`config.mk`:
```
export PLATFORM = ihp-sg13g2
export DESIGN_NAME = level_timer
export DESIGN_NICKNAME = d
export VERILOG_FILES = /design/src/rtl/level_timer.sv
export SDC_FILE = /design/constraint.sdc
export NUM_CORES = 1
export LEC_CHECK = 0
export ABC_AREA = 1
export BUFFER_PORTS_ARGS = -buffer_cell sg13g2_buf_4
export CORE_MARGIN = 20
export CORE_UTILIZATION = 40
export DETAILED_ROUTE_END_ITERATION = 8
export MAX_ROUTING_LAYER = Metal4
export PLACE_DENSITY_LB_ADDON = 0.12
export SLEW_MARGIN = 25
export SYNTH_ARGS = -nofsm -noshare
export SYNTH_HDL_FRONTEND = slang
export SYNTH_SLANG_ARGS = --single-unit
```
`constraint.sdc`:
```
create_clock -name clk -period 11.3 [get_ports clk]
set_clock_uncertainty 0.05 [all_clocks]
set_input_delay 1.13 -clock clk [delete_from_list [all_inputs] [get_ports clk]]
set_output_delay 1.13 -clock clk [all_outputs]
set_load 0.05 [all_outputs]
```
`src/rtl/level_timer.sv`:
```
// rtl/level_timer.sv - per-level countdown timer with binary and BCD time left
// Loads a level budget on start_level, counts whole seconds down and pulses level_ended once per level.
module level_timer #(
  parameter int unsigned CLK_FREQ  = 31_500_000,
  parameter logic [7:0]  MAX_TIME  = 8'd99,
  parameter logic [7:0]  WARN_SECS = 8'd10
) (
  input  logic       clk,
  input  logic       resetN,
  input  logic       start_level,
  input  logic [7:0] timer_time,
  input  logic       pause,
  input  logic       all_collected,
  output logic       level_ended,
  output logic [7:0] time_left,
  output logic [3:0] time_tens,
  output logic [3:0] time_units,
  output logic       running,
  output logic       warning,
  output logic       sec_tick
);

  localparam int unsigned PW = (CLK_FREQ > 1) ? $clog2(CLK_FREQ) : 1;
  localparam logic [PW-1:0] PRESC_LAST = PW'(CLK_FREQ - 1);

  typedef enum logic [1:0] {
    S_IDLE = 2'd0,
    S_RUN  = 2'd1,
    S_DONE = 2'd2
  } state_t;

  state_t        state_q, state_d;
  logic [PW-1:0] presc_q, presc_d;
  logic [7:0]    left_q, left_d;
  logic [3:0]    tens_q, tens_d;
  logic [3:0]    units_q, units_d;
  logic          ended_q, ended_d;
  logic          running_q, running_d;

  logic [7:0]    load_val;
  logic [7:0]    load_rem;
  logic [3:0]    load_tens;
  logic          tick;

  // Saturate the budget and split it into digits by repeated subtraction of ten.
  always_comb begin
    load_val  = (timer_time > MAX_TIME) ? MAX_TIME : timer_time;
    load_rem  = load_val;
    load_tens = 4'd0;
    for (int i = 0; i < 9; i++) begin
      if (load_rem >= 8'd10) begin
        load_rem  = load_rem - 8'd10;
        load_tens = load_tens + 4'd1;
      end
    end
  end

  // A tick only counts when nothing of higher priority claims the cycle.
  assign tick = (state_q == S_RUN) && !start_level && !all_collected && !pause &&
                (presc_q == PRESC_LAST);

  always_comb begin
    state_d = state_q;
    presc_d = presc_q;
    left_d  = left_q;
    tens_d  = tens_q;
    units_d = units_q;
    ended_d = 1'b0;
    if (start_level) begin
      left_d  = load_val;
      tens_d  = load_tens;
      units_d = load_rem[3:0];
      presc_d = '0;
      if (load_val == 8'd0) begin
        state_d = S_DONE;
        ended_d = 1'b1;
      end else begin
        state_d = S_RUN;
      end
    end else begin
      case (state_q)
        S_RUN: begin
          if (all_collected) begin
            state_d = S_DONE;
            ended_d = 1'b1;
          end else if (!pause) begin
            if (presc_q == PRESC_LAST) begin
              presc_d = '0;
              if (left_q != 8'd0) begin
                left_d = left_q - 8'd1;
                if (units_q == 4'd0) begin
                  units_d = 4'd9;
                  tens_d  = tens_q - 4'd1;
                end else begin
                  units_d = units_q - 4'd1;
                end
              end
              if (left_q <= 8'd1) begin
                state_d = S_DONE;
                ended_d = 1'b1;
              end
            end else begin
              presc_d = presc_q + 1'b1;
            end
          end
        end
        default: ;
      endcase
    end
    running_d = (state_d == S_RUN);
  end

  always_ff @(posedge clk or negedge resetN) begin
    if (!resetN) begin
      state_q   <= S_IDLE;
      presc_q   <= '0;
      left_q    <= 8'd0;
      tens_q    <= 4'd0;
      units_q   <= 4'd0;
      ended_q   <= 1'b0;
      running_q <= 1'b0;
    end else begin
      state_q   <= state_d;
      presc_q   <= presc_d;
      left_q    <= left_d;
      tens_q    <= tens_d;
      units_q   <= units_d;
      ended_q   <= ended_d;
      running_q <= running_d;
    end
  end

  assign level_ended = ended_q;
  assign time_left   = left_q;
  assign time_tens   = tens_q;
  assign time_units  = units_q;
  assign running     = running_q;
  assign warning     = (state_q == S_RUN) && (left_q != 8'd0) && (left_q <= WARN_SECS);
  assign sec_tick    = tick;

endmodule

```
==> After elaboration in Yosys (flattened, before gate mapping) <==
Cells that the tools add are included.
{ "word_totals": {"wordCells": 122, "register_bits": 45, "out_inout_bits": 20, "inputBits": 13} }
{ "classes": {"addsub": 21, "n_reduce_logical": 19, "n_eq_ne": 5, "magnitude_cmp": 12, "mux": 58} }
{ "ops": {"columns": ["op", "n"], "rows": [
  ["$mux 25", 5],
  ["$mux 8", 15],
  ["$mux 4", 23],
  ["$ge 8x4->1 const B", 9],
  ["$sub 8x4->8 const B", 8],
  ["$add 4x1->4 const B", 8],
  ["$add 25x1->25 const B", 1],
  ["$eq 25x25->1 const B", 1],
  ["$mux 2", 7],
  ["$gt 8x7->1 const B", 1],
  ["$le 8x1->1 const B", 1],
  ["$le 8x4->1 const B", 1],
  ["$logic_not 8->1", 1],
  ["$mux 1", 8],
  ["$reduce_bool 2->1", 4],
  ["$reduce_bool 8->1", 1],
  ["$sub 4x1->4 const B", 2],
  ["$sub 8x1->8 const B", 1],
  ["$logic_and 1x1->1", 6],
  ["$reduce_and 6->1", 1],
  ["$reduce_and 5->1", 1],
  ["$eq 2x1->1 const B", 2],
  ["$logic_not 4->1", 1],
  ["$ne 2x2->1 const B", 2],
  ["other kinds (3)", 5]
]} }

==> Longest topological paths before layout <==
Gate-level depths: netlist of run 1.
{ "logic_depth": {"depth_word": 21, "depth_mapped": 48, "ltp_nobuf": 47} }

==> Least setup slack after synthesis of run 1 <==
OpenSTA, ideal clock, no wires.
{ "synth_path": {"kind": "input -> register", "start": "input port timer_time[3]", "end": "register units_q[1] (netlist: time_units[1])", "t_required_ps": 11128, "path_buffers": 1, "slack_ps": 6516, "arrival_time_ps": 4611, "setup_time_ps": 122, "stages": 42, "path_cell_list": "nor2_2 nand2_2 nand2_2 nand4_1 nand2_2 nand3_1 nand2b_2 nand3_1 nand2_2 nand4_1 nand2_2 nand3_1 nand2_2 nand4_1 nand2_2 nand3_1 nand2_2 nand3_1 [... 6 more ...] nand3_1 nand2_2 nand2_2 nand2_2 nand4_1 nand2_2 nand2_1 nand2_2 nand3_1 nand2_2 nand3_1 nand2_2 nand3_1 nand2_2 nand3_1 nand2_1 nand2_2 a21oi_2"} }
{ "synth_via": {"elab_chain_cells": 21, "word_cells_on_any_way": 30} }
{ "synth_lines": {"columns": ["item", "line_no", "text"], "rows": [
  ["start: declaration", "11", "input logic [7:0] timer_time,"],
  ["$gt 8x7->1", "47", "load_val = (timer_time > MAX_TIME) ? MAX_TIME : timer_time;"],
  ["$mux 8 *", "47", null],
  ["$sub 8x4->8 or $ge 8x4->1 (tied branches)", "52, 51", null],
  ["$mux 8 *", "51", "if (load_rem >= 8'd10) begin"],
  ["$sub 8x4->8 or $ge 8x4->1 (tied branches)", "52, 51", null],
  ["$mux 8 *", "51", null],
  ["$sub 8x4->8 or $ge 8x4->1 (tied branches)", "52, 51", null],
  ["$mux 8 *", "51", null],
  ["[... 5 more ...]", null, null],
  ["$mux 8 *", "51", null],
  ["$sub 8x4->8 or $ge 8x4->1 (tied branches)", "52, 51", null],
  ["$mux 8 *", "51", null],
  ["$sub 8x4->8 or $ge 8x4->1 (tied branches)", "52, 51", null],
  ["$mux 8 *", "51", null],
  ["$ge 8x4->1 or $sub 4x4->4 (tied branches)", "51, 52", null],
  ["$mux 4 *", "51", null],
  ["$mux 4 *", "69", "if (start_level) begin"],
  ["end signal: assignment", "127", "units_q <= units_d;"],
  ["end: declaration", "36", "logic [3:0] units_q, units_d;"]
]} }
Mark *: on every way between the ends. The rest lies on a longest branch, timed or not.
A chain may end at the register's enable or synchronous reset.

==> Worst setup path in the final report of run 1 <==
Ends and elaborated chain as after synthesis.

==> results of run 1 <==
-- cell type report --
class | instances | area [um^2]
Fill cell | 905 | 7688
Multi-Input combinational cell | 349 | 3146
Clock buffer | 9 | 130.6
Sequential cell | 45 | 2205
Clock inverter | 3 | 16.33
Inverter | 85 | 479.0
Timing Repair Buffer | 46 | 566.1
-- cells by family (layout without fill, tap and decap cells) --
kind of cell    Yosys count  count (layout)  share of synthesized area [%]
simple gates            262             262                          38.08
compound gates           79              79                          12.93
buf+inv                  94             143                          9.817
mux                       1               1                         0.3058
xor+xnor                  7               7                          1.713
flops                    45              45                          37.16
-- power breakdown --
group	total, mW	switching, mW	internal (mW)
combinational	0.263	0.165	0.0979
clock	0.0658	0.0353	0.0301
sequential	0.249	0.0121	0.236
-- metrics by stage --
step                      std cells  hold WS (ps)  utilization [%]  area [um^2]
final                           537         260.6            45.98         6543
after global routing            537         287.2            45.98         6543
after CTS                       537         264.9            45.98         6543
after detailed placement        525         251.0            44.94         6396
after global placement          525         243.5            44.94         6396
after floorplan                 488         230.3                -         5933
-- metal layers --
layer | up-vias | part of all wire, % | global-route usage, %
Metal5 | - | 0 | -
Metal4 | 0 | 1.4 | 0
Metal3 | 41 | 40 | 8.631
Metal2 | 1375 | 59 | 16.47
Metal1 | 1720 | - | -
-- layout by cell type, fill, tap and decap left out, drive strengths merged, types with 23 or more instances in the layout --
cell type	instances
nor2	56
inv	88
nand2	97
nand3	38
a21oi	32
dfrbpq	45
buf	55
o21ai	32
nor3	23
-- how the worst min path moves through the flow --
stage,to,slack (ps),depth (start not counted)
2_1_floorplan,presc_q[9],230,2
3_3_place_gp,presc_q[2],240,2
3_5_place_dp,presc_q[3],250,2
4_1_cts,presc_q[3],260,2
5_1_grt,presc_q[6],290,2
6_report,presc_q[6],260,2
-- worst min-delay path: cells and delay by family (launching register included) --
kind                   cells  cell delay, ps
AOI/OAI and AO/OA          1              60
buffers and inverters      1              50
DFF                        1             170
-- sequential cells by signal (all words and copies together) (netlist names) --
signal and flops:
time_units 4, presc_q 25, time_left 8, level_ended 1, state_q 2, running 1, time_tens 4
==> flow_summary.json, run 1 <==
{
  "p_leak_nw": 501.1,
  "synth_top_area_share_pct": 37.16,
  "arrival_ps": 5410,
  "tap_cells": 0,
  "p_per_area_nw_per_um2": 88.24,
  "synth_area_per_cell_um2": 12.16,
  "seq_area_frac_synth_pct": 37.16,
  "grt_pass1_vias": 3190,
  "tns_ps": 0,
  "synth.most_common_cell": "inv_1",
  "syn_area_um2": 5933,
  "synth_common_cells": "inv_1, nand2_1, nor2_1, dfrbpq_1, nand3_1",
  "postCtsSetupBuffers": 0,
  "fin_ws_ps": 5957,
  "slew_headroom_pct": 86.04,
  "critPathMaxStageDelay_ps": 240,
  "cap_violations": 0,
  "r2r_slack_ps": 8750,
  "setup_viol": 0,
  "drcViolationCount": 0,
  "hold_buffers": 0,
  "wire_per_inst_um": 20.88,
  "crit_family": "simple AND/OR/NAND/NOR gates",
  "r2r_end": "presc_q[20]",
  "endpoint": "time_units[1]",
  "worstSetupEndpointType": "flop",
  "antenna_left": 0,
  "drv_fanout": 0,
  "route.metal3.wl_um": 4438,
  "post_cts_resized": 0,
  "start_util_pct": 41.69,
  "die_width_um": 161.8,
  "cp-startpoint": "timer_time[3]",
  "cts.path.max_buffers": 2,
  "grtUsageTotal_pct": 8.392,
  "grt-ovfl-total": 0,
  "max_slew.worst_pin.slew_ps": 350.1,
  "reg2reg_depth": 22,
  "io_buffer_count": 32,
  "yosys_warnings": 1,
  "die_area_um2": 26180,
  "path_class": "input port to flop",
  "hold_viol": 0,
  "diodes": 0,
  "cts.clk_slew.worst_paths_ps": 40,
  "gp_congestion": 0.5792,
  "synth_nets": 501,
  "hold_class": "flop to flop",
  "cp.depth": 40,
  "cts_root_buf": "buf_4",
  "drt-metal2-wl_um": 6617,
  "final_max_slew_viol_count": 0,
  "dpl_worst_slack_ps": 5744,
  "io-pin-count": 33,
  "critPathMaxFanout": 7,
  "vias": 3136,
  "cts_tree": "built",
  "syn_inst": 488,
  "slowest_stage": "nand3_1",
  "core-area_um2": 14230,
  "rows": 31,
  "clock-sinks": 45,
  "critPathLaunchType": "input port",
  "rsz0062_at_grt": "no",
  "synth_area_leaders": "dfrbpq_1, nand2_1, inv_1",
  "fin_crit_sh_pct": 47.29,
  "drive_above_1_share_pct": 13.59,
  "synthDistinctLibCells": 31,
  "ys.flop_type": "dfrbpq_1",
  "status": "completed",
  "path_common_cell": "nand2_2",
  "worst_ep_required_time_ps": 11360,
  "max_freq_ghz": 0.1871,
  "dp_hpwl_um": 9145,
  "area.growth.synth_to_final_pct": 10.28,
  "fin_crit_ps": 5343,
  "irDropWorstVdd_uv": 2050,
  "hold_start": "presc_q[6]",
  "grt_max_degree": 9,
  "r2r_start": "presc_q[0]",
  "dieHeight_um": 161.8,
  "synth_top_cell_by_area": "dfrbpq_1",
  "numCtsBuffers": 9,
  "grt_pass1_wl_um": 18710,
  "ys_ff_latch": 45,
  "clock_latency_ps": 230,
  "antenna_found_initial": 0,
  "htree_levels": 3,
  "power_uw": 577.3,
  "nets": 549,
  "post_drt_via_cell_ratio": 5.840,
  "wl_metal4_um": 157,
  "crit_buf_inv": 2,
  "first_pass_iters": 6,
  "drt_iter0_markers": 184,
  "wl_um": 11210
}
No activity file was read; power rests on OpenSTA's default activity.
==> run 2, diff against run 1 <==
clock period = 5.2 ns   (was 11.3 ns; I/O delays follow)
==> run 2 against run 1 <==
Total power grew 120%; combinational power grew 120%; die area is the same; sequential cell count is the same; global-route usage is essentially flat; critical endpoint unchanged; largest cell class unchanged.
==> flow_summary.json, run 2 (synthesized netlist as in run 1, its figures left out) <==
{
  "status": "completed",
  "dp_cells": 526,
  "io-pin-count": 33,
  "wl_metal4_um": 133,
  "grt_max_degree": 9,
  "slowest_stage": "nand3_1",
  "vias": 3198,
  "clock_latency_ps": 240,
  "final_max_slew_viol_count": 0,
  "drv_fanout": 0,
  "mostFrequentLayoutCell": "inv_1",
  "nets": 554,
  "wire_per_inst_um": 20.60,
  "drt_iter0_markers": 177,
  "rsz0062_at_grt": "no",
  "drt-metal2-wl_um": 6435,
  "hold_buffers": 0,
  "io_buffer_count": 32,
  "finish.utilization_pct": 46.30,
  "die_area_um2": 26180,
  "holdWs_ps": 260.0,
  "nFillCells": 902,
  "irDropWorstVdd_uv": 4599,
  "first_pass_iters": 4,
  "hold_viol": 0,
  "fin_crit_ps": 4626,
  "clock-sinks": 45,
  "p_leak_nw": 499.5,
  "max_freq_ghz": 0.2162,
  "gp_congestion": 0.5789,
  "wl_um": 11170,
  "rows": 31,
  "area.growth.synth_to_final_pct": 11.04,
  "worstSetupEndpointType": "flop",
  "grt_pass1_wl_um": 18690,
  "slew_headroom_pct": 84.93,
  "p_per_area_nw_per_um2": 192.7,
  "critPathMaxStageDelay_ps": 230,
  "antenna_found_initial": 0,
  "arrival_ps": 4690,
  "hold_class": "flop to flop",
  "drcViolationCount": 0,
  "cts.clk_slew.worst_paths_ps": 50,
  "cap_violations": 0,
  "start_util_pct": 41.69,
  "post_drt_via_cell_ratio": 5.900,
  "tns_ps": 0,
  "grtUsageTotal_pct": 8.381,
  "power_mw": 1.269,
  "htree_levels": 3,
  "critPathMaxFanout": 5,
  "critPathLaunchType": "input port",
  "cts.path.max_buffers": 2,
  "stdcell_count": 542,
  "grt_pass1_vias": 3221,
  "route.metal3.wl_um": 4597,
  "die_width_um": 161.8,
  "mostFrequentLayoutCells": "inv_1, nand2_1, nor2_1, dfrbpq_1, buf_4",
  "cts_root_buf": "buf_4",
  "dp_hpwl_um": 8994,
  "diodes": 0,
  "path_class": "input port to flop",
  "fin_crit_sh_pct": 88.97,
  "dieHeight_um": 161.8,
  "tap_cells": 0,
  "worst_ep_required_time_ps": 5270,
  "setup_viol": 0,
  "numCtsBuffers": 9,
  "largest_register_ffs": 25,
  "max_slew.worst_pin.slew_ps": 377.9,
  "top_register": "presc_q",
  "core-area_um2": 14230,
  "path_common_cell": "nand2_2",
  "antenna_left": 0,
  "cts_tree": "built",
  "grt-ovfl-total": 0,
  "drive_above_1_share_pct": 13.84
}
[run 2: changes by cell type in the layout (fill, tap and decap cells not counted)]
| cell | before | now |
|---|---|---|
| buf_1 | 14 | 17 |
| buf_2 | 0 | 1 |
| buf_4 | 41 | 42 |
[run 2: through the flow]
| stage | worst slack [ps] | cell area, um^2 |
|---|---|---|
| finish | 573.7 | 6588 |
| global route | 110.6 | 6588 |
| CTS | 499.8 | 6550 |
| detailed placement | 253.3 | 6403 |
| global placement | 487.7 | 6403 |
| floorplan | 1026 | 5933 |
[run 2: per-layer routing]
layer | GRT usage (%) | share of wire [%] | vias up
Metal1 | - | - | 1727
Metal4 | 0 | 1.2 | 0
Metal3 | 8.978 | 41 | 37
Metal2 | 15.98 | 58 | 1434
Metal5 | - | 0 | -
[run 2: area by class of cell]
cell class | count | area, um^2 | area share, %
Clock buffer | 9 | 130.6 | 1.983
Clock inverter | 3 | 16.33 | 0.2479
Inverter | 85 | 479.0 | 7.271
Multi-Input combinational cell | 349 | 3146 | 47.76
Sequential cell | 45 | 2205 | 33.46
Timing Repair Buffer | 51 | 611.5 | 9.281
[run 2: worst paths after layout]
kind | from | end | slack (ps) | cells past startpoint
max | timer_time[7] | time_units[1] | 570 | 44
min | presc_q[4] | presc_q[4] | 260 | 2
max reg2reg | presc_q[0] | presc_q[20] | 2670 | 22
min reg2reg | presc_q[4] | presc_q[4] | 260 | 2
max in group asynchronous | resetN | presc_q[5] | 3960 | 4
min in group asynchronous | resetN | presc_q[16] | 440 | 1
[run 2: what timing repair did]
action | 4_1_cts | 5_1_grt
gates resized for setup | 0 | 0
setup buffers | 0 | 4
setup endpoints to repair | 0 | 4
endpoints found under the hold margin | 0 | 0
[run 2: power breakdown]
part / internal (mW) / total (mW) / switching (mW)
clock: 0.0654 / 0.145 / 0.0788
sequential: 0.514 / 0.540 / 0.0258
combinational: 0.221 / 0.585 / 0.364
total: 0.800 / 1.27 / 0.469
[run 2: worst max-delay path, delay by kind of cell]
family	cells	cell delay, ps
and+or+nand+nor	39	3850
AOI/OAI and AO/OA	1	60
buffers and inverters	4	280
==> run 3, diff against run 2 <==
BUFFER_PORTS_ARGS = unset   (was -buffer_cell sg13g2_buf_4)
DONT_BUFFER_PORTS = 1   (was unset)
==> run 3 against run 2 <==
Maximum frequency increased by 1.1%; sequential cell count unchanged; via count down 4.3%; register-to-register slack worse by 60 ps; worst hold slack lost 2.4 ps; cell area down 8.5%; clock power about the same; worst setup slack better by 51 ps; first-iteration DRC count is 34% lower; largest power group is now sequential cells; highest routed layer unchanged.
==> flow_summary.json, run 3 (synthesized netlist as in run 1, its figures left out) <==
{
  "grt_pass1_vias": 3079,
  "cts.clk_slew.worst_paths_ps": 40,
  "postCtsSetupBuffers": 0,
  "antenna_left": 0,
  "rsz0062_at_grt": "no",
  "drive_above_1_share_pct": 8.233,
  "critPathLaunchType": "input port",
  "top_register": "presc_q",
  "grtUsageTotal_pct": 8.239,
  "area.growth.synth_to_final_pct": 1.590,
  "rows": 31,
  "cts_root_buf": "buf_4",
  "p_leak_nw": 522.9,
  "setup_viol": 0,
  "diodes": 0,
  "drt_iter0_markers": 116,
  "grt_max_degree": 46,
  "dp_hpwl_um": 8473,
  "grt_pass1_wl_um": 18310,
  "fin_area_um2": 6027,
  "numCtsBuffers": 9,
  "die_width_um": 161.8,
  "worstSetupEndpointType": "flop",
  "io_buffer_count": 0,
  "tap_cells": 0,
  "hold_path_depth": 2,
  "antenna_found_initial": 0,
  "mostFrequentLayoutCell": "inv_1",
  "nets": 510,
  "r2r_start": "presc_q[0]",
  "post_drt_via_cell_ratio": 6.143,
  "max_slew.worst_pin.slew_ps": 463.5,
  "drv_fanout": 0,
  "irDropWorstVdd_uv": 4460,
  "wire_per_inst_um": 22.19,
  "critPathMaxStageDelay_ps": 230,
  "final_max_slew_viol_count": 0,
  "core-area_um2": 14230,
  "arrival_ps": 4640,
  "hold_buffers": 0,
  "placed_cell_area_um2": 5851,
  "r2r_end": "presc_q[20]",
  "fin_crit_ps": 4575,
  "slew_headroom_pct": 81.51,
  "post_cts_resized": 0,
  "drcViolationCount": 0,
  "mostFrequentLayoutCells": "inv_1, nand2_1, nor2_1, dfrbpq_1, nand3_1",
  "tns_ps": 0,
  "p_per_area_nw_per_um2": 200.0,
  "endpoint": "time_units[1]",
  "cts_tree": "built",
  "cap_violations": 0,
  "reg2reg_depth": 22,
  "vias": 3059,
  "fin_crit_sh_pct": 87.98,
  "clock-sinks": 45,
  "r2r_slack_ps": 2610,
  "largest_register_ffs": 25,
  "htree_levels": 3,
  "gp_congestion": 0.5743,
  "worst_ep_required_time_ps": 5260,
  "slowest_stage": "a22oi_1",
  "grt-ovfl-total": 0,
  "cts.path.max_buffers": 2,
  "max_freq_ghz": 0.2186,
  "cp-startpoint": "timer_time[3]",
  "wl_um": 11050,
  "die_area_um2": 26180,
  "critPathMaxFanout": 7,
  "clock_latency_ps": 230,
  "first_pass_iters": 4,
  "start_util_pct": 41.69,
  "finish.utilization_pct": 42.36,
  "path_common_cell": "nand2_2",
  "io-pin-count": 33,
  "hold_class": "flop to flop",
  "status": "completed",
  "path_class": "input port to flop",
  "hold_viol": 0,
  "dieHeight_um": 161.8,
  "dp_cells": 482,
  "stdcell_count": 498
}
==> run 3: area by class of cell <==
cell class                      instances  area, um^2
Timing Repair Buffer                    7       50.80
Sequential cell                        45        2205
Multi-Input combinational cell        349        3146
Inverter                               85       479.0
Fill cell                             941        8203
Clock inverter                          3       16.33
Clock buffer                            9       130.6
==> run 3: report_power, final <==
| group | switching (mW) | internal (mW) |
|---|---|---|
| Sequential | 0.0848 | 0.514 |
| Combinational | 0.286 | 0.177 |
| Clock | 0.0777 | 0.0654 |
==> run 3: worst max-delay path, delay by kind of cell <==
family	cells	cell delay (ps)
buf+inv	2	220
compound gates	2	280
simple gates	38	3630
==> run 3: per-stage QoR <==
stage	hold WS [ps]	worst slack [ps]	total power, mW
final	257.7	624.8	1.206
after global routing	278.1	27.36	1.295
after CTS	261.2	580.3	1.213
after detailed placement	248.5	341.4	1.068
after global placement	246.1	563.3	1.062
after floorplan	230.3	1026	1.000
==> run 3: worst min-delay path by stage <==
stage	start	endpoint	slack, ps
floorplan	presc_q[9]	presc_q[9]	230
global placement	presc_q[24]	presc_q[24]	250
detailed placement	presc_q[3]	presc_q[3]	250
CTS	presc_q[3]	presc_q[3]	260
global route	presc_q[4]	presc_q[4]	280
finish	presc_q[2]	presc_q[2]	260
==> run 3: metal layers <==
metal | up-vias | routed length [um] | share of wire (%) | track usage [%]
Metal5 | - | 0 | 0 | -
Metal2 | 1373 | 6499 | 59 | 16.17
Metal3 | 46 | 4325 | 39 | 8.470
Metal4 | 0 | 227 | 2.1 | 0
Metal1 | 1640 | - | - | -
